--- src/rtl/parking_sensor_emulator.sv ---
// Transmitter for the two-photosensor car-passage protocol: plays back the
// four-phase a/b pattern for enter/exit commands and tracks occupancy.
module parking_sensor_emulator #(
    parameter int CAP = 15,
    parameter int PHASE_W = 8,
    localparam int OCC_W = $clog2(CAP + 1)
) (
    input  logic               clk,
    input  logic               reset,
    input  logic               req_valid,
    input  logic               req_dir,
    output logic               req_ready,
    input  logic [PHASE_W-1:0] phase_len,
    input  logic               abort,
    output logic               a,
    output logic               b,
    output logic               busy,
    output logic               done,
    output logic               rej,
    output logic [OCC_W-1:0]   occupancy
);

    typedef enum logic [2:0] {IDLE, PH1, PH2, PH3, GAP} state_t;

    state_t             state, state_n;
    logic [PHASE_W-1:0] cnt, cnt_n;
    logic [PHASE_W-1:0] len, len_n;
    logic               dir, dir_n;
    logic               a_n, b_n, busy_n, done_n, rej_n;
    logic [OCC_W-1:0]   occ_n;
    logic [PHASE_W-1:0] len_eff;
    logic               last;

    assign len_eff   = (phase_len == '0) ? PHASE_W'(1) : phase_len;
    assign last      = (cnt == PHASE_W'(1));
    assign req_ready = (state == IDLE);

    always_comb begin
        state_n = state;
        cnt_n   = cnt;
        len_n   = len;
        dir_n   = dir;
        a_n     = a;
        b_n     = b;
        busy_n  = busy;
        done_n  = 1'b0;
        rej_n   = 1'b0;
        occ_n   = occupancy;
        case (state)
            IDLE: begin
                if (req_valid) begin
                    if ((!req_dir && occupancy == OCC_W'(CAP)) ||
                        ( req_dir && occupancy == '0)) begin
                        rej_n = 1'b1;
                    end else begin
                        state_n = PH1;
                        cnt_n   = len_eff;
                        len_n   = len_eff;
                        dir_n   = req_dir;
                        a_n     = ~req_dir;
                        b_n     = req_dir;
                        busy_n  = 1'b1;
                    end
                end
            end
            default: begin
                // abort wins over a phase advance landing in the same cycle
                if (abort) begin
                    state_n = IDLE;
                    a_n     = 1'b0;
                    b_n     = 1'b0;
                    busy_n  = 1'b0;
                end else if (!last) begin
                    cnt_n = cnt - PHASE_W'(1);
                end else begin
                    cnt_n = len;
                    case (state)
                        PH1: begin
                            state_n = PH2;
                            a_n     = 1'b1;
                            b_n     = 1'b1;
                        end
                        PH2: begin
                            state_n = PH3;
                            a_n     = dir;
                            b_n     = ~dir;
                        end
                        PH3: begin
                            state_n = GAP;
                            a_n     = 1'b0;
                            b_n     = 1'b0;
                        end
                        default: begin
                            state_n = IDLE;
                            busy_n  = 1'b0;
                            done_n  = 1'b1;
                            occ_n   = dir ? occupancy - OCC_W'(1)
                                          : occupancy + OCC_W'(1);
                        end
                    endcase
                end
            end
        endcase
    end

    always_ff @(posedge clk or posedge reset) begin
        if (reset) begin
            state     <= IDLE;
            cnt       <= '0;
            len       <= '0;
            dir       <= 1'b0;
            a         <= 1'b0;
            b         <= 1'b0;
            busy      <= 1'b0;
            done      <= 1'b0;
            rej       <= 1'b0;
            occupancy <= '0;
        end else begin
            state     <= state_n;
            cnt       <= cnt_n;
            len       <= len_n;
            dir       <= dir_n;
            a         <= a_n;
            b         <= b_n;
            busy      <= busy_n;
            done      <= done_n;
            rej       <= rej_n;
            occupancy <= occ_n;
        end
    end

endmodule

--- config.mk ---
export PLATFORM = ihp-sg13g2
export DESIGN_NAME = parking_sensor_emulator
export DESIGN_NICKNAME = d
export VERILOG_FILES = /design/src/rtl/parking_sensor_emulator.sv
export SDC_FILE = /design/constraint.sdc
export NUM_CORES = 1
export LEC_CHECK = 0
export BUFFER_PORTS_ARGS = -buffer_cell sg13g2_buf_4
export CAP_MARGIN = 20
export CORE_UTILIZATION = 50
export CTS_CLUSTER_SIZE = 4
export DETAILED_ROUTE_END_ITERATION = 8
export PLACE_DENSITY = 0.72
export SETUP_SLACK_MARGIN = 0.2
export SLEW_MARGIN = 40
export SYNTH_ARGS = -nofsm -noshare
export SYNTH_HDL_FRONTEND = slang
export SYNTH_SLANG_ARGS = --single-unit
--- constraint.sdc ---
create_clock -name clk -period 1.7 [get_ports clk]
set_input_delay 0.17 -clock clk [delete_from_list [all_inputs] [get_ports clk]]
set_output_delay 0.17 -clock clk [all_outputs]
set_load 0.05 [all_outputs]
**Word-level counts from Yosys, hierarchy flattened**

Index checks and enable logic that the tools add are counted.

- Register bits after elaboration: 29
- Bits of input ports: 13
- Word-level logic and storage cells: 82
- Output and inout bits: 10

- Add/subtract/negate cells: 3
- Bitwise operators: 6
- Mux-type cells: 38
- Reduce and logical (&&, ||, !) cells: 16
- Eq/ne operators: 9

Operator list:

| cell | number |
|---|---|
| 2-to-1 mux 8 bit | 6 |
| 2-to-1 mux 1 bit | 23 |
| 2-to-1 mux 3 bit | 5 |
| AND reduction 4 bit | 3 |
| one-hot mux 3 bit (3 select lines) | 1 |
| AND reduction 3 bit | 3 |
| equality test 8 x 1 -> 1 bit, second input constant | 1 |
| zero test 8 bit | 1 |
| subtractor 8 x 1 -> 8 bit, second input constant | 1 |
| equality test 3 x 2 -> 1 bit, second input constant | 2 |
| inequality test 2 bit, second input constant | 3 |
| inverter 1 bit | 6 |
| one-hot mux 1 bit (3 select lines) | 2 |
| nonzero test 5 bit | 1 |
| adder 4 x 1 -> 4 bit, second input constant | 1 |
| equality test 4 bit, second input constant | 1 |
| zero test 4 bit | 1 |
| 2-to-1 mux 4 bit | 1 |
| subtractor 4 x 1 -> 4 bit, second input constant | 1 |
| equality test 3 x 1 -> 1 bit, second input constant | 1 |
| zero test 3 bit | 1 |
| inequality test 3 x 1 -> 1 bit, second input constant | 1 |
| nonzero test 3 bit | 1 |
| OR reduction 3 bit | 1 |
| other kinds (3) | 4 |

**Logic depth before layout (Yosys ltp)**

Gate-level depths: netlist (run 1).

- Depth after elaboration: 6
- Depth in mapped cells: 9
- Gate-level depth less buffers: 6

**Worst setup path after synthesis (run 1)**

No wires, ideal clock.

- Path type: flip-flop to flip-flop
- Start point: register occupancy[1]
- End point: register len[5]
- Slack: 421 ps
- Path buffers: 2
- Data required time: 1578 ps
- Arrival: 1157 ps
- Stages on the path, launching flop included: 7
- Period minus slack after synthesis: 1279 ps
- Setup time: 122 ps
- Cells stage by stage: dfrbpq_1 -> and2_1 -> and4_1 -> or3_1 -> buf_4 -> buf_4 -> mux2_1

- Longest elaborated chain between the ends: 5
- Elaborated cells between the ends (all ways): 7
- Classes of those cells: 1 x eq/ne; 1 x bitwise; 5 x reduce/logical

RTL lines:

| what | RTL line | text |
|---|---|---|
| start: declaration | 20 | `output logic [OCC_W-1:0] occupancy` |
| start signal: assignment | 128 | `occupancy <= occ_n;` |
| equality test 4 bit or zero test 4 bit (tied branches) | 52, 53 |  |
| logical AND 1 bit (on tied branches) | 52, 53 |  |
| logical OR 1 bit (*) | 52 | `if ((!req_dir && occupancy == OCC_W'(CAP)) \|\|` |
| inverter 1 bit (no source line) (*) | - |  |
| AND reduction 3 bit (no source line) (*) | - |  |
| end signal: assignment | 121 | `len <= len_n;` |
| end: declaration | 27 | `logic [PHASE_W-1:0] len, len_n;` |

Mark *: on every way between the ends. The rest lies on a longest branch, timed or not.
A chain may end at the register's enable or synchronous reset.

**Worst setup path after layout (run 1)**

- Start point: register state[2]
- End point: register cnt[2]

- Longest elaborated chain between the ends: 3
- Elaborated cells between the ends (all ways): 6
- Classes of those cells: 3 x eq/ne; 1 x mux; 2 x reduce/logical

RTL lines:

| what | RTL line | text |
|---|---|---|
| start: declaration | 25 | `state_t state, state_n;` |
| start signal: assignment | 119 | `state <= state_n;` |
| zero test 3 bit (*) | 49 | `case (state)` |
| inequality test 2 bit (no source line) | - |  |
| AND reduction 3 bit (no source line) | - |  |
| end signal: assignment | 120 | `cnt <= cnt_n;` |
| end: declaration | 26 | `logic [PHASE_W-1:0] cnt, cnt_n;` |

Marks and branches as above.

==> tab_implementation.tex, run 1 <==
\begin{tabular}{lr}
\hline
Metric & Value \\
\hline
\multicolumn{2}{l}{\textbf{Route}} \\
Vias per inst & 6.84 \\
Routed Metal3 length & 2.46 mm \\
Count of TritonRoute iterations in the first routing pass & 4 \\
Total vias in the final route & 1477 \\
Detail Route Antenna Nets & 0 \\
Routed wire length per instance & 25.6 um \\
Post-route DRC & 0 \\
Drt first-iter violations & 214 \\
Overall routed net length & 5.53 mm \\
Metal4 Routed Length & 217 um \\
Metal2 Routed Length & 2.86 mm \\
\multicolumn{2}{l}{\textbf{Logic synthesis}} \\
Count of synthesis-stage warnings from yosys & 1 \\
Number of synthesized register bits & 29 \\
Number of different library cells in the post-synthesis netlist & 30 \\
Average cell area after synthesis & 16.5 um2 \\
Largest family of logic cells by synthesized area & simple AND/OR/NAND/NOR gates \\
Area of the mapped netlist & 2940 um2 \\
Synthesized Nets & 191 \\
Post-synthesis simple-gate area fraction & 21.2\% \\
Compound-gate portion of the synthesized area & 17.3\% \\
Cell type contributing the most total cell area after synthesis & dfrbpq\_1 \\
Post-synthesis mux area share & 5.56\% \\
Share of Yosys cell area claimed by the top area cell type & 48.4\% \\
Xor/xnor cell area share of the yosys netlist & 1.98\% \\
Number of instances in the synthesized netlist & 178 \\
Synth area leaders & dfrbpq\_1, o21ai\_1, mux2\_1 \\
Sequential-to-total area share from yosys stat & 48.4\% \\
\multicolumn{2}{l}{\textbf{STA}} \\
Pins over their fanout limit & 0 \\
Number of endpoints failing setup at the final stage & 0 \\
Unrepaired setup endpoints after global routing & no \\
Final count of pins violating max slew & 0 \\
Setup\_tns & 0 ns \\
Final critical path time including I/O delays and setup & 1.37 ns \\
Worst slew margin relative to its limit & 88.4\% \\
Actual transition at the worst max-transition pin & 0.290 ns \\
Final setup skew & 0.00768 ns \\
Fin crit share & 80.9\% \\
Highest clock rate & 728 MHz \\
Worst Hold Margin & 0.118 ns \\
Hold Violations, Final & 0 \\
\multicolumn{2}{l}{\textbf{Clocking}} \\
Clock input transition at the sequential cells of the worst setup and hold paths & 0.04 ns \\
Cts bufs inserted & 9 \\
Clock tree root buffer cell & buf\_4 \\
TritonCTS clock tree & built \\
Num Clock Sinks & 29 \\
Clock tree buffer depth & 2 \\
Latest clock arrival within the worst-skew pair & 0.22 ns \\
Max H-tree Level & 3 \\
\multicolumn{2}{l}{\textbf{Floorplan}} \\
Die ar. & 12500 um2 \\
Die span in x & 112 um \\
Die Height & 112 um \\
Number of top-level pins & 23 \\
Number of tap instances & 0 \\
Cell Rows & 19 \\
Initial cell density of the core & 53.6\% \\
Core region area & 5480 um2 \\
\multicolumn{2}{l}{\textbf{Status}} \\
Run status & complete, no violations \\
\multicolumn{2}{l}{\textbf{Final layout}} \\
Area Overhead vs Synth & 15.9\% \\
Fraction of final layout cells with drive strength greater than 1 & 18.1\% \\
Final nets & 228 \\
Number of diodes added for antenna fixing & 0 \\
Post-Layout Cell Count & 216 \\
Post-layout instance area & 3410 um2 \\
\multicolumn{2}{l}{\textbf{Power}} \\
Peak supply drop & 6.21 mV \\
PnR Total Power & 2210 uW \\
Power per cell area & 649 nW/um2 \\
Total leakage power & 0.152 uW \\
\multicolumn{2}{l}{\textbf{GRT}} \\
Number of antenna violations at the first check in global routing & 0 \\
Remaining global-route overflow & 0 \\
Vias in the first global route & 1446 \\
Maximum number of pins on one net before global-route repair & 9 \\
Overall fraction of global-route tracks in use & 6.87\% \\
First-pass GRT wire length & 9.35 mm \\
\multicolumn{2}{l}{\textbf{Min path}} \\
Type of the most critical hold path & primary input to register \\
\multicolumn{2}{l}{\textbf{Placed design}} \\
Placement-stage cell area & 3260 um2 \\
Post-DP HPWL & 4.28 mm \\
Post-placement cell count & 204 \\
Global placer's final weighted congestion & 0.487 \\
Port buffer count & 22 \\
\multicolumn{2}{l}{\textbf{Job}} \\
Max-Cap Viols & 0 \\
\multicolumn{2}{l}{\textbf{Worst setup path}} \\
Maximum fanout encountered on the critical timing path & 7 \\
Data arrival time of the critical path & 1.48 ns \\
Worst endpoint required time & 1.80 ns \\
Category of the worst setup path capture point & register \\
Class of the most critical setup path & register to register \\
Category of the worst setup path launch point & register \\
\hline
\end{tabular}
-- cell type report --
type                    instances  area [um2]
flip-flops and latches         29        1420
repair buffers                 35         417
fillers                       272        2080
multi-input cells             128        1350
clock inverters                 3        16.3
clock buffers                   9         131
inverters                      12        67.1
-- cells by family (layout without fill, tap and decap cells) --
kind of cell | Yosys count | count (layout)
multiplexers | 9 | 9
XOR/XNOR | 4 | 4
flip-flops | 29 | 29
AND/OR/NAND/NOR | 66 | 66
AO/OA/AOI/OAI | 49 | 49
buffers and inverters | 21 | 59
-- cell usage after synthesis --
| cell | number |
|---|---|
| o21ai_1 | 22 |
| mux2_1 | 9 |
| and4_1 | 2 |
| or3_1 | 2 |
| nor2b_1 | 4 |
| nor4_2 | 2 |
| nor4_1 | 2 |
| nand4_1 | 6 |
| nand2_2 | 1 |
| a22oi_1 | 5 |
| a221oi_1 | 6 |
| nand3_1 | 1 |
| buf_4 | 4 |
| buf_1 | 4 |
| nor3_1 | 3 |
| xor2_1 | 2 |
| and3_1 | 1 |
| dfrbpq_1 | 29 |
| inv_1 | 11 |
| xnor2_1 | 2 |
| inv_2 | 1 |
| a21o_1 | 6 |
| nor2_1 | 16 |
| or2_1 | 4 |
| nand2_1 | 13 |
| nor3_2 | 2 |
| nand2b_1 | 4 |
| and2_1 | 3 |
| a21oi_1 | 10 |
| buf_2 | 1 |
-- report_power, final --
group          internal [uW]  switching, uW  total (uW)
Combinational            224            319         543
Sequential              1190            104        1300
Clock                    198            174         372
Total                   1610            598        2210
-- routing by layer --
| metal | share of wire (%) | vias to the layer above | global-route usage, % |
|---|---|---|---|
| Metal5 | 0 | - | 0 |
| Metal4 | 3.9 | 0 | 0.193 |
| Metal3 | 44 | 62 | 10.2 |
| Metal2 | 52 | 684 | 18.0 |
| Metal1 | - | 731 | - |
-- cell usage in the layout, fill, tap and decap left out, types with 5 or more instances in the layout --
| cell type | n |
|---|---|
| mux2_1 | 9 |
| a221oi_1 | 6 |
| buf_4 | 31 |
| nand2_1 | 13 |
| a22oi_1 | 5 |
| dfrbpq_1 | 29 |
| inv_1 | 14 |
| a21oi_1 | 10 |
| a21o_1 | 6 |
| o21ai_1 | 22 |
| nand4_1 | 6 |
| buf_1 | 11 |
| nor2_1 | 16 |
-- sequential cells by signal (all words and copies together) (netlist names), 3 cells and up --
name / count
occupancy: 4
len: 8
cnt: 8
state: 3
-- per-stage QoR --
| step | worst slack, ns | utilization (%) |
|---|---|---|
| after global placement | 0.318 | 59.4 |
| final | 0.325 | 62.1 |
| after global routing | 0.217 | 62.1 |
| after CTS | 0.260 | 62.1 |
| after detailed placement | 0.280 | 59.4 |
| after floorplan | 0.421 | - |
-- worst max-delay path: stages, from the launching register on --
cell	delay, ns
dfrbpq_1	0.22
or3_1	0.21
inv_2	0.10
nand2_2	0.09
or3_1	0.21
buf_2	0.14
a221oi_1	0.18
a21o_1	0.11
-- what timing repair did --
item	CTS	global route
gates resized for setup	0	2
setup buffers	0	0
endpoints found under the setup margin	0	8
hold buffers	0	0
-- path summary, 6_finish.rpt --
path	start	end	slack [ns]	depth (start not counted)
min in group asynchronous	reset	cnt[1]$_DFFE_PP0P_	0.25	2
hold / removal	req_dir	dir$_DFFE_PP0P_	0.12	3
setup / recovery	state[2]$_DFFE_PP0P_	cnt[2]$_DFFE_PP0P_	0.33	7
setup reg to reg	state[2]$_DFFE_PP0P_	cnt[2]$_DFFE_PP0P_	0.33	7
hold reg to reg	len[4]$_DFFE_PP0P_	len[4]$_DFFE_PP0P_	0.30	2
max in group asynchronous	reset	b$_DFFE_PP0P_	1.01	4
Power figures use the tool's default switching activity.
==> run 2: changes to the inputs <==
--- a/config.mk
+++ b/config.mk
@@ -5,12 +5,13 @@
 export SDC_FILE = /design/constraint.sdc
 export NUM_CORES = 1
 export LEC_CHECK = 0
+export ABC_AREA = 1
 export BUFFER_PORTS_ARGS = -buffer_cell sg13g2_buf_4
 export CAP_MARGIN = 20
 export CORE_UTILIZATION = 50
 export CTS_CLUSTER_SIZE = 4
 export DETAILED_ROUTE_END_ITERATION = 8
-export PLACE_DENSITY = 0.72
+export PLACE_DENSITY = 0.75
 export SETUP_SLACK_MARGIN = 0.2
 export SLEW_MARGIN = 40
 export SYNTH_ARGS = -nofsm -noshare
==> constraint.sdc (replaced) <==
create_clock -name clk -period 1.2 [get_ports clk]
set_input_delay 0.12 -clock clk [delete_from_list [all_inputs] [get_ports clk]]
set_output_delay 0.12 -clock clk [all_outputs]
set_load 0.05 [all_outputs]
==> tab_implementation.tex, run 2 <==
\begin{tabular}{lr}
\hline
Metric & Value \\
\hline
\multicolumn{2}{l}{\textbf{Logic synthesis}} \\
Synth area leaders & dfrbpq\_1, nand2\_1, nor2\_1 \\
Cell type contributing the most total cell area after synthesis & dfrbpq\_1 \\
Number of different library cells in the post-synthesis netlist & 19 \\
Most used DFF post-synth & dfrbpq\_1 \\
Synthesized Nets & 240 \\
Sequential-to-total area share from yosys stat & 47.1\% \\
Number of instances in the synthesized netlist & 227 \\
Ranking of synthesized cells by instance count & nand2\_1, dfrbpq\_1, inv\_1, nor2\_1 \\
Share of Yosys cell area claimed by the top area cell type & 47.1\% \\
Average cell area after synthesis & 13.3 um2 \\
Number of synthesized register bits & 29 \\
Count of synthesis-stage warnings from yosys & 1 \\
Cell with the most instances after synthesis & nand2\_1 \\
Area of the mapped netlist & 3020 um2 \\
\multicolumn{2}{l}{\textbf{Clocking}} \\
Clock input transition at the sequential cells of the worst setup and hold paths & 0.04 ns \\
TritonCTS clock tree & built \\
Num Clock Sinks & 29 \\
Cts bufs inserted & 9 \\
Clock tree buffer depth & 2 \\
Latest clock arrival within the worst-skew pair & 0.22 ns \\
Max H-tree Level & 3 \\
Clock tree root buffer cell & buf\_4 \\
\multicolumn{2}{l}{\textbf{Floorplan}} \\
Cell Rows & 20 \\
Die span in x & 113 um \\
Die ar. & 12700 um2 \\
Core region area & 5840 um2 \\
Number of tap instances & 0 \\
Initial cell density of the core & 51.7\% \\
Die Height & 113 um \\
Number of top-level pins & 23 \\
\multicolumn{2}{l}{\textbf{Power}} \\
Clock network fraction of design power & 11.7\% \\
Combinational fraction of design power & 45.3\% \\
Peak supply drop & 15.8 mV \\
PnR Total Power & 4790 uW \\
Total leakage power & 0.140 uW \\
Part of the power in registers & 43.0\% \\
Switch share & 33.9\% \\
Switching power & 1630 uW \\
Internal power component & 3170 uW \\
Power per cell area & 1150 nW/um2 \\
\multicolumn{2}{l}{\textbf{GRT}} \\
First-pass GRT wire length & 9.40 mm \\
Overall fraction of global-route tracks in use & 6.71\% \\
Remaining global-route overflow & 0 \\
Number of antenna violations at the first check in global routing & 0 \\
Vias in the first global route & 1631 \\
Maximum number of pins on one net before global-route repair & 9 \\
\multicolumn{2}{l}{\textbf{STA}} \\
Final critical path time including I/O delays and setup & 1.05 ns \\
Setup slack after layout & 0.153 ns \\
Pins over their fanout limit & 0 \\
Setup\_tns & 0 ns \\
Actual transition at the worst max-transition pin & 0.238 ns \\
Hold Violations, Final & 0 \\
Number of endpoints failing setup at the final stage & 0 \\
Worst slew margin relative to its limit & 90.5\% \\
Unrepaired setup endpoints after global routing & yes \\
Highest clock rate & 956 MHz \\
Final setup skew & 0.00854 ns \\
Fin crit share & 87.2\% \\
Final count of pins violating max slew & 0 \\
\multicolumn{2}{l}{\textbf{Job}} \\
Max-Cap Viols & 0 \\
\multicolumn{2}{l}{\textbf{Final layout}} \\
Number of diodes added for antenna fixing & 0 \\
Final nets & 328 \\
Fraction of final layout cells with drive strength greater than 1 & 27.3\% \\
Post-layout instance area & 4180 um2 \\
Highest-count cells in the layout ignoring fill and taps & nand2\_1, buf\_1, buf\_4, inv\_1 \\
Post-Layout Cell Count & 319 \\
Area occupied by registers & 1450 um2 \\
Largest registers & cnt: 8 flops, len: 8 flops, occupancy: 4 flops \\
FILL cells & 256 \\
Most common library cell in the layout ignoring fill and taps & nand2\_1 \\
Area used by multi-input combinational logic & 1480 um2 \\
Area Overhead vs Synth & 38.5\% \\
\multicolumn{2}{l}{\textbf{Worst setup path}} \\
Largest delay share family, worst path & simple AND/OR/NAND/NOR gates \\
Crit-path max cell delay & 0.20 ns \\
Total buffers and inverters traversed by the critical path & 2 \\
Maximum fanout encountered on the critical timing path & 7 \\
Category of the worst setup path capture point & register \\
Setup slack of the worst register-to-register path & 0.15 ns \\
Cell-by-cell trace of the critical path & nor2\_2 -> nand2\_2 -> nor2b\_2 -> nand3\_1 -> buf\_4 -> nand2\_2 -> buf\_1 -> nand3\_1 -> nand2\_1 \\
Class of the most critical setup path & register to register \\
Category of the worst setup path launch point & register \\
Reg-to-reg critical path startpoint & state[1]\$\_DFFE\_PP0P\_ \\
Worst Reg2Reg Path Length in Cells & 9 \\
Worst endpoint required time & 1.30 ns \\
Critical-path top delay cell & dfrbpq\_2 \\
Data arrival time of the critical path & 1.14 ns \\
End of the worst register-to-register path & cnt[5]\$\_DFFE\_PP0P\_ \\
\multicolumn{2}{l}{\textbf{Min path}} \\
Type of the most critical hold path & primary input to register \\
Hold wc startpoint & phase\_len[7] \\
Worst Hold Depth & 3 \\
End point of the worst hold path & len[7]\$\_DFFE\_PP0P\_ \\
\multicolumn{2}{l}{\textbf{Route}} \\
Vias per inst & 5.44 \\
Overall routed net length & 6.47 mm \\
Drt first-iter violations & 125 \\
Total vias in the final route & 1736 \\
Detail Route Antenna Nets & 0 \\
Routed wire length per instance & 20.3 um \\
Count of TritonRoute iterations in the first routing pass & 4 \\
Post-route DRC & 0 \\
\multicolumn{2}{l}{\textbf{Status}} \\
Run status & complete, no violations \\
\multicolumn{2}{l}{\textbf{Placed design}} \\
Global placer's final weighted congestion & 0.458 \\
Post-placement cell count & 264 \\
Placement-stage cell area & 3460 um2 \\
Post-DP HPWL & 4.11 mm \\
Setup slack after placement & 0.0895 ns \\
Port buffer count & 22 \\
\hline
\end{tabular}
==> run 2: power by group through the flow <==
stage	Sequential, uW	Clock (uW)	Combinational, uW
floorplan	2090	0	999
global placement	2020	0	1490
detailed placement	2020	0	1510
CTS	2020	571	1640
global route	2100	617	2370
finish	2060	563	2170
==> run 2: final cells by class <==
| cell class | count | share of cell area [%] |
|---|---|---|
| Timing Repair Buffer | 82 | 21.6 |
| Clock buffer | 12 | 3.64 |
| Clock inverter | 3 | 0.390 |
| Multi-Input combinational cell | 166 | 35.3 |
| Sequential cell | 29 | 34.6 |
| Inverter | 27 | 4.51 |
==> run 2: kinds of logic (layout without fill, tap and decap cells) <==
group           count (synthesis)  after routing  synth area share [%]
compound gates                 32             32                  9.62
xor+xnor                        6              6                  2.88
buf+inv                        32            124                  6.97
flops                          29             29                  47.1
simple gates                  128            128                  33.5
==> run 2: worst max path at each step <==
stage	start	end	slack, ns	cells after the start
floorplan	occupancy[1]$_DFFE_PP0P_	cnt[5]$_DFFE_PP0P_	0.20	9
global placement	cnt[2]$_DFFE_PP0P_	occupancy[3]$_DFFE_PP0P_	0.05	6
detailed placement	state[2]$_DFFE_PP0P_	cnt[6]$_DFFE_PP0P_	0.09	9
CTS	cnt[0]$_DFFE_PP0P_	cnt[6]$_DFFE_PP0P_	0.16	8
global route	state[1]$_DFFE_PP0P_	cnt[5]$_DFFE_PP0P_	0.05	9
finish	state[1]$_DFFE_PP0P_	cnt[5]$_DFFE_PP0P_	0.15	9
==> run 2: layer usage <==
layer | part of all wire (%) | vias up | wire, um | GRT usage, %
Metal1 | - | 924 | - | -
Metal2 | 54 | 755 | 3520 | 17.2
Metal3 | 41 | 57 | 2640 | 10.5
Metal4 | 4.9 | 0 | 314 | 0
Metal5 | 0 | - | 0 | 0
==> run 2: metrics by stage <==
step	hold WS, ns	util [%]
6_report	0.0980	71.6
5_1_grt	0.0924	71.6
4_1_cts	0.0900	65.3
3_5_place_dp	0.287	59.2
3_3_place_gp	0.279	59.2
2_1_floorplan	0.237	-
==> run 2: worst min-delay path, cell delays in order <==
cell and delay [ns]:
buf_4 0.06, inv_1 0.04, o21ai_1 0.06
==> run 2: timing repair <==
item / CTS / global route
setup endpoints to repair: 23 / 30
pin swaps: 3 / 20
hold endpoints to repair: 0 / 0
gates cloned: 0 / 0
hold buffers: 0 / 0
setup buffers: 17 / 23
resized for setup: 17 / 38
